===== src/rtl/ring_demux_capture_4_pkg.sv =====
// Shared ring-counter constants and lane-select encodings for the 4-lane
// serial mux/demux pair (transmit and receive sides).
package ring_demux_capture_4_pkg;

  localparam int unsigned LANES = 4;

  localparam logic [LANES-1:0] RING_IDLE  = 4'b0000;
  localparam logic [LANES-1:0] RING_FIRST = 4'b1000;
  localparam logic [LANES-1:0] RING_LAST  = 4'b0001;

  typedef enum logic [LANES-1:0] {
    IDLE  = 4'b0000,
    LANE3 = 4'b1000,
    LANE2 = 4'b0100,
    LANE1 = 4'b0010,
    LANE0 = 4'b0001
  } ring_state_e;

endpackage


===== src/rtl/ring_demux_capture_4_ring_counter_4.sv =====
// One-hot 4-bit lane shifter: load arms lane 3, advance walks toward lane 0
// and then idle. Any multi-hot value falls back to idle on the next edge.
module ring_counter_4
  import ring_demux_capture_4_pkg::*;
(
  input  logic             clk_i,
  input  logic             rst_ni,
  input  logic             load_i,
  input  logic             advance_i,
  output logic [LANES-1:0] ring_o
);

  logic [LANES-1:0] ring_q;
  logic [LANES-1:0] ring_d;

  always_ff @(posedge clk_i or negedge rst_ni) begin
    if (!rst_ni) begin
      ring_q <= RING_IDLE;
    end else begin
      ring_q <= ring_d;
    end
  end

  always_comb begin
    ring_d = RING_IDLE;
    if (load_i) begin
      ring_d = RING_FIRST;
    end else begin
      case (ring_q)
        LANE3:   ring_d = advance_i ? LANE2 : LANE3;
        LANE2:   ring_d = advance_i ? LANE1 : LANE2;
        LANE1:   ring_d = advance_i ? LANE0 : LANE1;
        LANE0:   ring_d = advance_i ? IDLE  : LANE0;
        default: ring_d = RING_IDLE;
      endcase
    end
  end

  assign ring_o = ring_q;

endmodule


===== src/rtl/ring_demux_capture_4.sv =====
// Receive-side demux: steers serial bits (lane 3 first) into a lane shadow
// under a one-hot ring, then publishes the full word with a valid pulse.
module ring_demux_capture_4
  import ring_demux_capture_4_pkg::*;
(
  input  logic       clock,
  input  logic       reset_n,
  input  logic       sync,
  input  logic       step,
  input  logic       data_in,
  output logic       bit_3,
  output logic       bit_2,
  output logic       bit_1,
  output logic       bit_0,
  output logic       valid,
  output logic       busy,
  output logic       abort,
  output logic [3:0] ring_counter
);

  logic [LANES-1:0] ring;
  logic [LANES-1:0] lane_we;
  logic [LANES-1:0] shadow_q, shadow_d;
  logic [LANES-1:0] word_q, word_d;
  logic             valid_q, valid_d;
  logic             abort_q, abort_d;
  logic             complete;

  ring_counter_4 u_ring (
    .clk_i     (clock),
    .rst_ni    (reset_n),
    .load_i    (sync),
    .advance_i (step),
    .ring_o    (ring)
  );

  // One AND per lane; sync suppresses capture so the sync cycle never writes.
  assign lane_we  = {LANES{step & ~sync}} & ring;
  assign complete = step & ~sync & (ring == RING_LAST);

  always_comb begin
    shadow_d = shadow_q;
    word_d   = word_q;
    valid_d  = 1'b0;
    abort_d  = 1'b0;
    if (sync) begin
      shadow_d = '0;
      abort_d  = (ring != RING_IDLE);
    end else begin
      shadow_d = (lane_we & {LANES{data_in}}) | (~lane_we & shadow_q);
      if (complete) begin
        // Bit 0 bypasses the shadow so the word is ready on the same edge.
        word_d  = {shadow_q[3:1], data_in};
        valid_d = 1'b1;
      end
    end
  end

  always_ff @(posedge clock or negedge reset_n) begin
    if (!reset_n) begin
      shadow_q <= '0;
      word_q   <= '0;
      valid_q  <= 1'b0;
      abort_q  <= 1'b0;
    end else begin
      shadow_q <= shadow_d;
      word_q   <= word_d;
      valid_q  <= valid_d;
      abort_q  <= abort_d;
    end
  end

  assign bit_3        = word_q[3];
  assign bit_2        = word_q[2];
  assign bit_1        = word_q[1];
  assign bit_0        = word_q[0];
  assign valid        = valid_q;
  assign abort        = abort_q;
  assign busy         = |ring;
  assign ring_counter = ring;

endmodule

===== config.mk =====
export PLATFORM = ihp-sg13g2
export DESIGN_NAME = ring_demux_capture_4
export DESIGN_NICKNAME = d
export VERILOG_FILES = /design/src/rtl/ring_demux_capture_4_pkg.sv /design/src/rtl/ring_demux_capture_4_ring_counter_4.sv /design/src/rtl/ring_demux_capture_4.sv
export SDC_FILE = /design/constraint.sdc
export NUM_CORES = 1
export LEC_CHECK = 0
export BUFFER_PORTS_ARGS = -buffer_cell sg13g2_buf_2
export CAP_MARGIN = 20
export CORE_AREA = 18 18 81 84
export DETAILED_ROUTE_END_ITERATION = 12
export DIE_AREA = 0 0 99 102
export SYNTH_ARGS = -nofsm -noshare
export SYNTH_HDL_FRONTEND = slang
export SYNTH_SLANG_ARGS = --single-unit

===== constraint.sdc =====
create_clock -name clock -period 2 [get_ports clock]
set_input_delay 0 -clock clock [delete_from_list [all_inputs] [get_ports clock]]
set_output_delay 0 -clock clock [all_outputs]
set_load 0.03 [all_outputs]

After elaboration in Yosys (flattened, before gate mapping)
Index checks and enable logic that the tools add are counted.

Logic and storage cells: 30. Register bits after elaboration: 14. Input port bits: 5.

Equality and inequality tests: 4. Reduce and logical (&&, ||, !) cells: 3. Bitwise gates (word level): 8. Muxes and demuxes: 10.

Operators with widths (number): $pmux 4 s4 (1); $and 4x4->4 (3); $mux 4 (3); $eq 4x1->1 const B (1); $eq 4x2->1 const B (1); $eq 4x3->1 const B (1); $eq 4x4->1 const B (1); $mux 1 (4); $not 4->4 (1); $or 4x4->4 (1); $reduce_bool 4->1 (1); $reduce_or 4->1 (1); $mux 3 (1); $and 1x1->1 (2); $mux 2 (1); $reduce_and 2->1 (1); $not 1->1 (1).

Longest topological paths before layout
Gate-level depths: netlist (run 1).

Word-level depth: 7. Mapped depth: 3. Gate-level depth less buffers: 3.

Hierarchy
From an unflattened synthesis (run 1), not the netlist that was laid out.

Cells, all modules: 47. Area total of the unflattened synthesis: 1019.6 um2.

By module, submodules not included: ring_demux_capture_4 (sequential area each 440.9 um2, cells each 29, times used 1, area an instance 669.5 um2); ring_counter_4 (sequential area each 196.0 um2, cells each 18, times used 1, area an instance 350.1 um2).

Worst setup path before layout (run 1)
OpenSTA, ideal clock, no wires.

Path kind: reg2reg. Start: register u_ring.ring_q[3], in the netlist u_ring.ring_o[3]. End: register word_q[0]. Path slack: 1.046 ns. Data required time: 1.878 ns. Period minus slack after synthesis: 0.954 ns. Data arrival time: 0.831 ns. Buffers on the path: 0. Cell stages (with the launch flop): 4. Library setup time: 0.122 ns. Cell sequence: dfrbpq_1 > or3_1 > nor3_2 > mux2_1.

Cells in the longest elaborated chain, start to end: 3.

Ends and longest elaborated chain: start, declared (line ring_demux_capture_4_ring_counter_4.sv:13) `logic [LANES-1:0] ring_q;`; start signal, assigned (line ring_demux_capture_4_ring_counter_4.sv:20) `ring_q <= ring_d;`; $eq 4x1->1 (line ring_demux_capture_4.sv:39) `assign complete = step & ~sync & (ring == RING_LAST);`; $and 1x1->1 (line ring_demux_capture_4.sv:39); $reduce_and 2->1 (no source line); end signal, assigned (line ring_demux_capture_4.sv:67) `word_q <= word_d;`; end, declared (line ring_demux_capture_4.sv:24) `logic [LANES-1:0] word_q, word_d;`.

Every way passes these cells. A chain may end at the register's enable or synchronous reset.

Final worst setup path (run 1)
Start: input sync. End: register word_q[1].

Cells in the longest elaborated chain, start to end: 4.

Ends and longest elaborated chain: start, declared (line ring_demux_capture_4.sv:8) `input logic sync,`; $not 1->1 (no source line) *; $and 1x1->1 (2 in series) (line ring_demux_capture_4.sv:39); $reduce_and 2->1 (no source line) *.

Every way passes the cells marked *; elsewhere a longest branch is shown, timed or not.

==> results.cfg, run 1 <==
[sta]
tns_ns = 0
drv_fanout = 0
tightest_slew_ns = 0.216
rsz0062_at_grt = false
hold_violations = 0
finalMaxSlewViolations = 0
final.setup_skew_ns = 0.00277
max-slew-margin-rel = 0.914
period_needed_ns = 0.970
fin_crit_sh = 0.485
finalSetupViolCount = 0
fmax_mhz = 1030
setup_ws_ns = 1.03

[floorplan]
coreArea_um2 = 4010
die_area_um2 = 10100
initial_utilization = 0.252
io_pins = 16
n_tap_cell = 0
rows = 17
die_h_um = 102
die_w_um = 99

[drt]
wl_per_cell_um = 25.3
drc = 0
vias = 418
drt_iter0_drc = 28
wl_metal3_um = 792
ant_nets = 0
routed-wl-metal4_um = 17
dr.pass1.iters = 4
top_layer = Metal4
routed_via_density = 5.97
metal2_length_um = 963
routed_wl_um = 1770

[power]
combPwrFrac = 0.075
leakage_nw = 178
clkPwrFrac = 0.171
vdd_drop_max_v = 0.00149
p_per_area_nw_per_um2 = 390
sw_frac_of_total = 0.156
internal-power_uw = 400
switchingPower_uw = 73.7
seqPwrFrac = 0.754

[finish]
final_cell_mix = buf_2, dfrbpq_1, mux2_1
syn2layout_area_growth_pct = 20.5
layout-drive-gt1-share = 0.300
nets = 76
antenna_cells = 0
layout_commonest_cell = buf_2
filler_cell_count = 274

[critical_path]
ff2ff_setup_slack_ns = 1.06
crit_path_max_fanout = 8
start_kind = input port
r2r_cells = 3
worstPathArrival_ns = 1.03
endpoint_kind = flop
regToRegStartpoint = u_ring.ring_o[2]
regToRegEndpoint = word_q[1]
crit_type = in -> reg
crit_required_ns = 2.06

[run]
max_cap_viol_count = 0

[yosys]
netlist_area_um2 = 1010
seq_area_frac_synth = 0.631
synth.avg_cell_area_um2 = 21.5
ys_seq_elements = 13
synth_nets = 52
syn_inst = 47
ys_types = 19
yosys_warnings = 1

[placement]
place_ws_ns = 1.08
hpwlAfterDp_um = 1400
portBuffers = 15
place_congestion = 0.451

[worst_hold_path]
min_path_type = in -> reg
min_delay_worst_endpoint = u_ring.ring_o[0]
min_from = step
min_path_cells = 3

[global_routing]
grt-ovfl-total = 0
grt_first_pass_wirelength_um = 2790
grt_max_degree = 9
first_global_vias = 437
grt_usage = 0.0257
antenna_found_initial = 0

[clock_tree]
clockRootBuffer = buf_2
clock_latency_ns = 0.17
cts-resized-gates = 0
cts_tree = built
clk_path_buf_depth = 2
h-tree-depth = 1
path_clk_slew_ns = 0.07
cts.sinks = 13
cts_made_buffers = 3

[status]
status = finished clean
==> what timing repair did <==
item,CTS,global route
hold endpoints to repair,3,0
setup buffers,0,0
setup endpoints to repair,0,0
hold buffers,1,0
==> kinds of logic (layout without fill, tap and decap cells) <==
logic type,after synthesis,after routing,synth area share
DFF,13,13,0.631
AOI/OAI and AO/OA,8,8,0.0773
muxes,5,5,0.0899
and+or+nand+nor,18,18,0.185
buffers and inverters,3,26,0.0162
==> how the worst max path moves through the flow <==
stage | startpoint | cells past startpoint | slack (ns) | endpoint
final | sync | 5 | 1.03 | word_q[1]
after global routing | sync | 5 | 1.0 | word_q[0]
after CTS | sync | 5 | 1.02 | word_q[1]
after detailed placement | u_ring.ring_o[2] | 3 | 1.08 | word_q[3]
after global placement | u_ring.ring_o[2] | 3 | 1.10 | word_q[2]
after floorplan | u_ring.ring_o[3] | 3 | 1.05 | word_q[0]
==> Yosys cell counts (all sizes together) <==
master / count / share of area
a21o: 1 / 0.013
a21oi: 4 / 0.036
a22oi: 1 / 0.011
and2: 1 / 0.0090
dfrbpq: 13 / 0.63
inv: 3 / 0.016
mux2: 5 / 0.090
nand2: 3 / 0.025
nand3: 4 / 0.036
nand3b: 1 / 0.013
nor2b: 2 / 0.018
nor3: 2 / 0.025
nor4: 2 / 0.022
o21ai: 2 / 0.018
or2: 1 / 0.0090
or3: 1 / 0.013
or4: 1 / 0.016
==> stage by stage <==
stage          total power [mW]  hold slack, ns  instances  area [um2]   util
6_report                  0.474          0.0301         70        1220  0.303
5_1_grt                   0.489          0.0221         70        1220  0.303
4_1_cts                   0.477          0.0248         70        1220  0.303
3_5_place_dp              0.399           0.185         65        1170  0.291
3_3_place_gp              0.399           0.185         65        1170  0.291
2_1_floorplan             0.381          0.0527         47        1010      -
==> final cells by class <==
cell class	instances	area, um2	share of cell area
Sequential cell	13	637	0.524
Multi-Input combinational cell	31	356	0.293
Timing Repair Buffer	19	174	0.143
Clock buffer	3	27.2	0.0224
Inverter	3	16.3	0.0134
Clock inverter	1	5.44	0.00448
==> state kept, by name, summed over array words and instances, names as in the netlist <==
signal / flops
u_ring.ring_o: 4
word_q: 4
shadow_q: 3
abort: 1
valid: 1
==> critical path: stages <==
cell,delay [ns]
dlygate4sd3_1,0.36
buf_2,0.11
or3_1,0.16
nor3_2,0.20
mux2_1,0.20
==> power groups by stage <==
stage | logic [mW] | clock network (mW) | registers (mW)
finish | 0.0355 | 0.0811 | 0.357
global route | 0.0391 | 0.0937 | 0.356
CTS | 0.0362 | 0.0840 | 0.357
detailed placement | 0.0349 | 0 | 0.364
global placement | 0.0347 | 0 | 0.364
floorplan | 0.0118 | 0 | 0.370
==> metal layers <==
layer,GRT usage,vias to the layer above
Metal5,0,-
Metal4,0,0
Metal3,0.0405,4
Metal2,0.0644,188
Metal1,-,226
Note: power is estimated with default switching activity, not from simulation.
==> run 2, diff against run 1 <==
==> constraint.sdc (replaced) <==
create_clock -name clock -period 0.9 [get_ports clock]
set_input_delay 0 -clock clock [delete_from_list [all_inputs] [get_ports clock]]
set_output_delay 0 -clock clock [all_outputs]
set_load 0.03 [all_outputs]
==> run 2 against run 1 <==
Net effect: global-route usage up 0.23 points; clock skew up 0.011 ns; critical path depth down 2; utilization up 0.45 points; non-clock buffer count up 2; combinational power up 140%; wire length up 11%; highest routed layer unchanged; sequential share of layout area down 0.48 points; clock-buffer cell count unchanged; largest power group unchanged; sequential cell count unchanged.
==> results.cfg, run 2 (synthesized netlist as in run 1, its figures left out) <==
[power]
p_total_mw = 1.06
leakage_nw = 178
vdd_drop_max_v = 0.00304
p_per_area_nw_per_um2 = 863

[placement]
place_congestion = 0.466
portBuffers = 15
postPlaceCellArea_um2 = 1190
hpwlAfterDp_um = 1530

[sta]
tightest_slew_ns = 0.198
hold_violations = 0
fin_crit_sh = 0.969
whs_ns = 0.0291
period_needed_ns = 0.872
finalMaxSlewViolations = 0
finalSetupViolCount = 0
rsz0062_at_grt = true
fmax_mhz = 1150
max-slew-margin-rel = 0.921
drv_fanout = 0
final.setup_skew_ns = 0.0136

[critical_path]
crit_path_max_fanout = 5
start_kind = flop
endpoint_kind = flop
worstPathArrival_ns = 0.93
crit_type = reg -> reg
regToRegStartpoint = u_ring.ring_o[3]
crit_required_ns = 0.96
startpoint = u_ring.ring_o[3]

[run]
max_cap_viol_count = 0

[finish]
syn2layout_area_growth_pct = 22.3
layout_commonest_cell = buf_2
antenna_cells = 0
nets = 78
fin_area_um2 = 1230
layout-drive-gt1-share = 0.347
final_cell_mix = buf_2, dfrbpq_1, mux2_1

[floorplan]
io_pins = 16
coreArea_um2 = 4010
initial_utilization = 0.252
die_h_um = 102
die_w_um = 99
rows = 17
die_area_um2 = 10100
n_tap_cell = 0

[drt]
ant_nets = 0
routed_wl_um = 1970
routed_via_density = 5.90
wl_per_cell_um = 27.3
drc = 0
drt_iter0_drc = 11
vias = 425
dr.pass1.iters = 2

[clock_tree]
clockRootBuffer = buf_2
cts_made_buffers = 3
cts.sinks = 13
postCtsSetupBuffers = 0
cts_tree = built
path_clk_slew_ns = 0.08
clock_latency_ns = 0.18
clk_path_buf_depth = 2
h-tree-depth = 1

[status]
status = finished clean

[worst_hold_path]
min_from = data_in
min_path_type = in -> reg

[global_routing]
grt_usage = 0.0280
grt_max_degree = 9
first_global_vias = 436
grt-ovfl-total = 0
grt_first_pass_wirelength_um = 3040
antenna_found_initial = 0
==> run 2: cell types whose count changed in the layout (fill, tap and decap cells not counted), sizes merged <==
| cell | before | now |
|---|---|---|
| buf | 21 | 24 |
| dlygate4sd3 | 1 | 0 |
==> run 2: metrics by stage <==
| step | utilization | TNS (ns) | setup slack [ns] | instances |
|---|---|---|---|---|
| after detailed placement | 0.297 | 0 | 0.0635 | 68 |
| after global routing | 0.308 | -0.00630 | -0.00464 | 72 |
| final | 0.308 | 0 | 0.0283 | 72 |
| after CTS | 0.306 | 0 | 0.00431 | 72 |
| after global placement | 0.297 | 0 | 0.0837 | 68 |
| after floorplan | - | 0 | 0.0230 | 47 |
==> run 2: cell type report <==
| type | count | area [um2] |
|---|---|---|
| Inverter | 3 | 16.3 |
| Clock buffer | 3 | 27.2 |
| Fill cell | 272 | 2780 |
| Timing Repair Buffer | 21 | 189 |
| Clock inverter | 1 | 5.44 |
| Multi-Input combinational cell | 31 | 356 |
| Sequential cell | 13 | 640 |
==> run 2: final timing paths <==
kind                       cells past startpoint  slack, ns          end
max in group asynchronous                      2       0.56  shadow_q[3]
min reg2reg                                    2       0.32  shadow_q[2]
min in group asynchronous                      1       0.07    word_q[2]
max reg2reg                                    3       0.03    word_q[3]
max                                            3       0.03    word_q[3]
min                                            3       0.03  shadow_q[1]
==> run 2: layer usage <==
| layer | up-vias | wire length, um | GRT usage |
|---|---|---|---|
| Metal2 | 193 | 1120 | 0.0738 |
| Metal5 | - | 0 | 0 |
| Metal1 | 230 | - | - |
| Metal4 | 0 | 3 | 0 |
| Metal3 | 2 | 845 | 0.0412 |
==> run 2: power breakdown <==
part	internal (mW)	total (mW)	switching [mW]
sequential	0.788	0.792	0.00416
combinational	0.0335	0.0854	0.0519
clock	0.0704	0.186	0.116
total	0.892	1.06	0.172
==> run 2: repair_timing <==
action,4_1_cts,5_1_grt
gates resized for setup,1,2
hold buffers,0,0
setup endpoints to repair,1,2
==> run 2: critical path, stage by stage (launching register included) <==
cell      delay [ns]
dfrbpq_2        0.21
or3_1           0.17
nor3_2          0.18
mux2_1          0.20
==> run 3, diff against run 2 <==
--- a/config.mk
+++ b/config.mk
@@ -10,6 +10,7 @@
 export CORE_AREA = 18 18 81 84
 export DETAILED_ROUTE_END_ITERATION = 12
 export DIE_AREA = 0 0 99 102
+export SETUP_SLACK_MARGIN = 0.1
 export SYNTH_ARGS = -nofsm -noshare
 export SYNTH_HDL_FRONTEND = slang
 export SYNTH_SLANG_ARGS = --single-unit
==> run 3 against run 2 <==
Net effect: clock-buffer cell count is the same; critical path depth is the same; die area unchanged; power rose by 0.54%; critical path type unchanged; critical endpoint is now word_q[1]; largest power group unchanged; largest cell class unchanged; register-to-register slack about the same; wire length rose by 6.2%; setup slack gained 0.00063 ns.
==> results.cfg, run 3 (synthesized netlist as in run 1, its figures left out) <==
[global_routing]
grt_first_pass_wirelength_um = 3230
grt_max_degree = 9
grt-ovfl-total = 0
first_global_vias = 479
antenna_found_initial = 0
grt_usage = 0.0302

[worst_hold_path]
min_path_type = in -> reg
min_path_cells = 3
min_delay_worst_endpoint = shadow_q[2]
min_from = data_in

[critical_path]
crit_required_ns = 0.96
regToRegStartpoint = u_ring.ring_o[3]
r2r_cells = 3
max_stage_delay_ns = 0.21
crit_path_cell_trace = or3_1, nor3_2, mux2_1
worstPathArrival_ns = 0.93
ff2ff_setup_slack_ns = 0.03
start_kind = flop
endpoint_kind = flop
worst_path_max_delay_cell = mux2_1
cp_top_family = simple AND/OR/NAND/NOR gates
worst-path-buf-inv = 0
crit_path_max_fanout = 5
regToRegEndpoint = word_q[1]
crit_type = reg -> reg

[sta]
final.setup_skew_ns = 0.00175
tightest_slew_ns = 0.193
fmax_mhz = 1150
max-slew-margin-rel = 0.923
finalSetupViolCount = 0
fin_crit_sh = 0.968
tns_ns = 0
setup_ws_ns = 0.0290
rsz0062_at_grt = true
finalMaxSlewViolations = 0
hold_violations = 0
period_needed_ns = 0.871
drv_fanout = 0

[clock_tree]
cts_made_buffers = 3
postCtsHoldBufs = 0
clock_latency_ns = 0.17
cts.sinks = 13
path_clk_slew_ns = 0.07
cts_tree = built
clk_path_buf_depth = 2
clockRootBuffer = buf_2
h-tree-depth = 1

[floorplan]
die_h_um = 102
die_w_um = 99
die_area_um2 = 10100
n_tap_cell = 0
rows = 17
coreArea_um2 = 4010
initial_utilization = 0.252
io_pins = 16

[finish]
layout-drive-gt1-share = 0.387
syn2layout_area_growth_pct = 27.2
antenna_cells = 0
layout_commonest_cell = buf_2
final_cell_mix = buf_2, dfrbpq_1, buf_1
filler_cell_count = 268
nets = 81

[power]
p_per_area_nw_per_um2 = 834
p_total_mw = 1.07
vdd_drop_max_v = 0.00105
leakage_nw = 175

[drt]
wl_per_cell_um = 27.8
drc = 0
ant_nets = 0
routed_wl_um = 2090
routed_via_density = 5.97
drt_iter0_drc = 36
wl_metal3_um = 823
vias = 448
metal2_length_um = 1200
dr.pass1.iters = 4
routed-wl-metal4_um = 65

[placement]
place_ws_ns = 0.0352
place_congestion = 0.471
portBuffers = 15
hpwlAfterDp_um = 1660

[status]
status = finished clean

[run]
max_cap_viol_count = 0
run 3: how the worst max path moves through the flow:
stage	start	to	slack, ns	cells past startpoint
6_report	u_ring.ring_o[3]	word_q[1]	0.03	3
5_1_grt	u_ring.ring_o[3]	word_q[1]	-0.006	3
4_1_cts	u_ring.ring_o[2]	busy	0.05	3
3_5_place_dp	u_ring.ring_o[2]	u_ring.ring_o[1]	0.04	4
3_3_place_gp	u_ring.ring_o[2]	word_q[3]	0.09	3
2_1_floorplan	u_ring.ring_o[2]	word_q[0]	0.03	3
run 3: tightest hold or removal path, delay by kind of cell:
family,cells,cell delay [ns]
compound gates,1,0.05
buf+inv,1,0.08
simple gates,1,0.05
run 3: layer usage:
layer,vias to the layer above,global-route usage,part of all wire
Metal3,13,0.0420,0.39
Metal5,-,0,0
Metal2,197,0.0832,0.57
Metal1,238,-,-
Metal4,0,0,0.031
run 3: final cells by class:
class                      count  area, um2  area share
multi-input combinational     31        367       0.286
inverter                       3       16.3      0.0127
clock buffer                   3       27.2      0.0212
clock inverter                 1       5.44     0.00424
sequential                    13        644       0.502
timing repair buffer          24        223       0.174
run 3: power breakdown:
group          internal [mW]  switching, mW  total (mW)
logic                 0.0378         0.0540      0.0918
registers              0.790        0.00502       0.795
clock network         0.0703          0.113       0.184
total                  0.898          0.172        1.07
run 3: stage by stage:
stage,instance area (um2),util,cells,hold slack [ns]
2_1_floorplan,1010,-,47,0.0527
4_1_cts,1270,0.317,74,0.0359
3_3_place_gp,1190,0.298,68,0.216
3_5_place_dp,1190,0.298,68,0.225
5_1_grt,1280,0.320,75,0.0326
6_report,1280,0.320,75,0.0421
run 3: timing repair:
item,CTS,global route
setup buffers,2,1
pin swaps,0,2
resized for setup,7,1
endpoints found under the hold margin,0,0
endpoints found under the setup margin,7,8
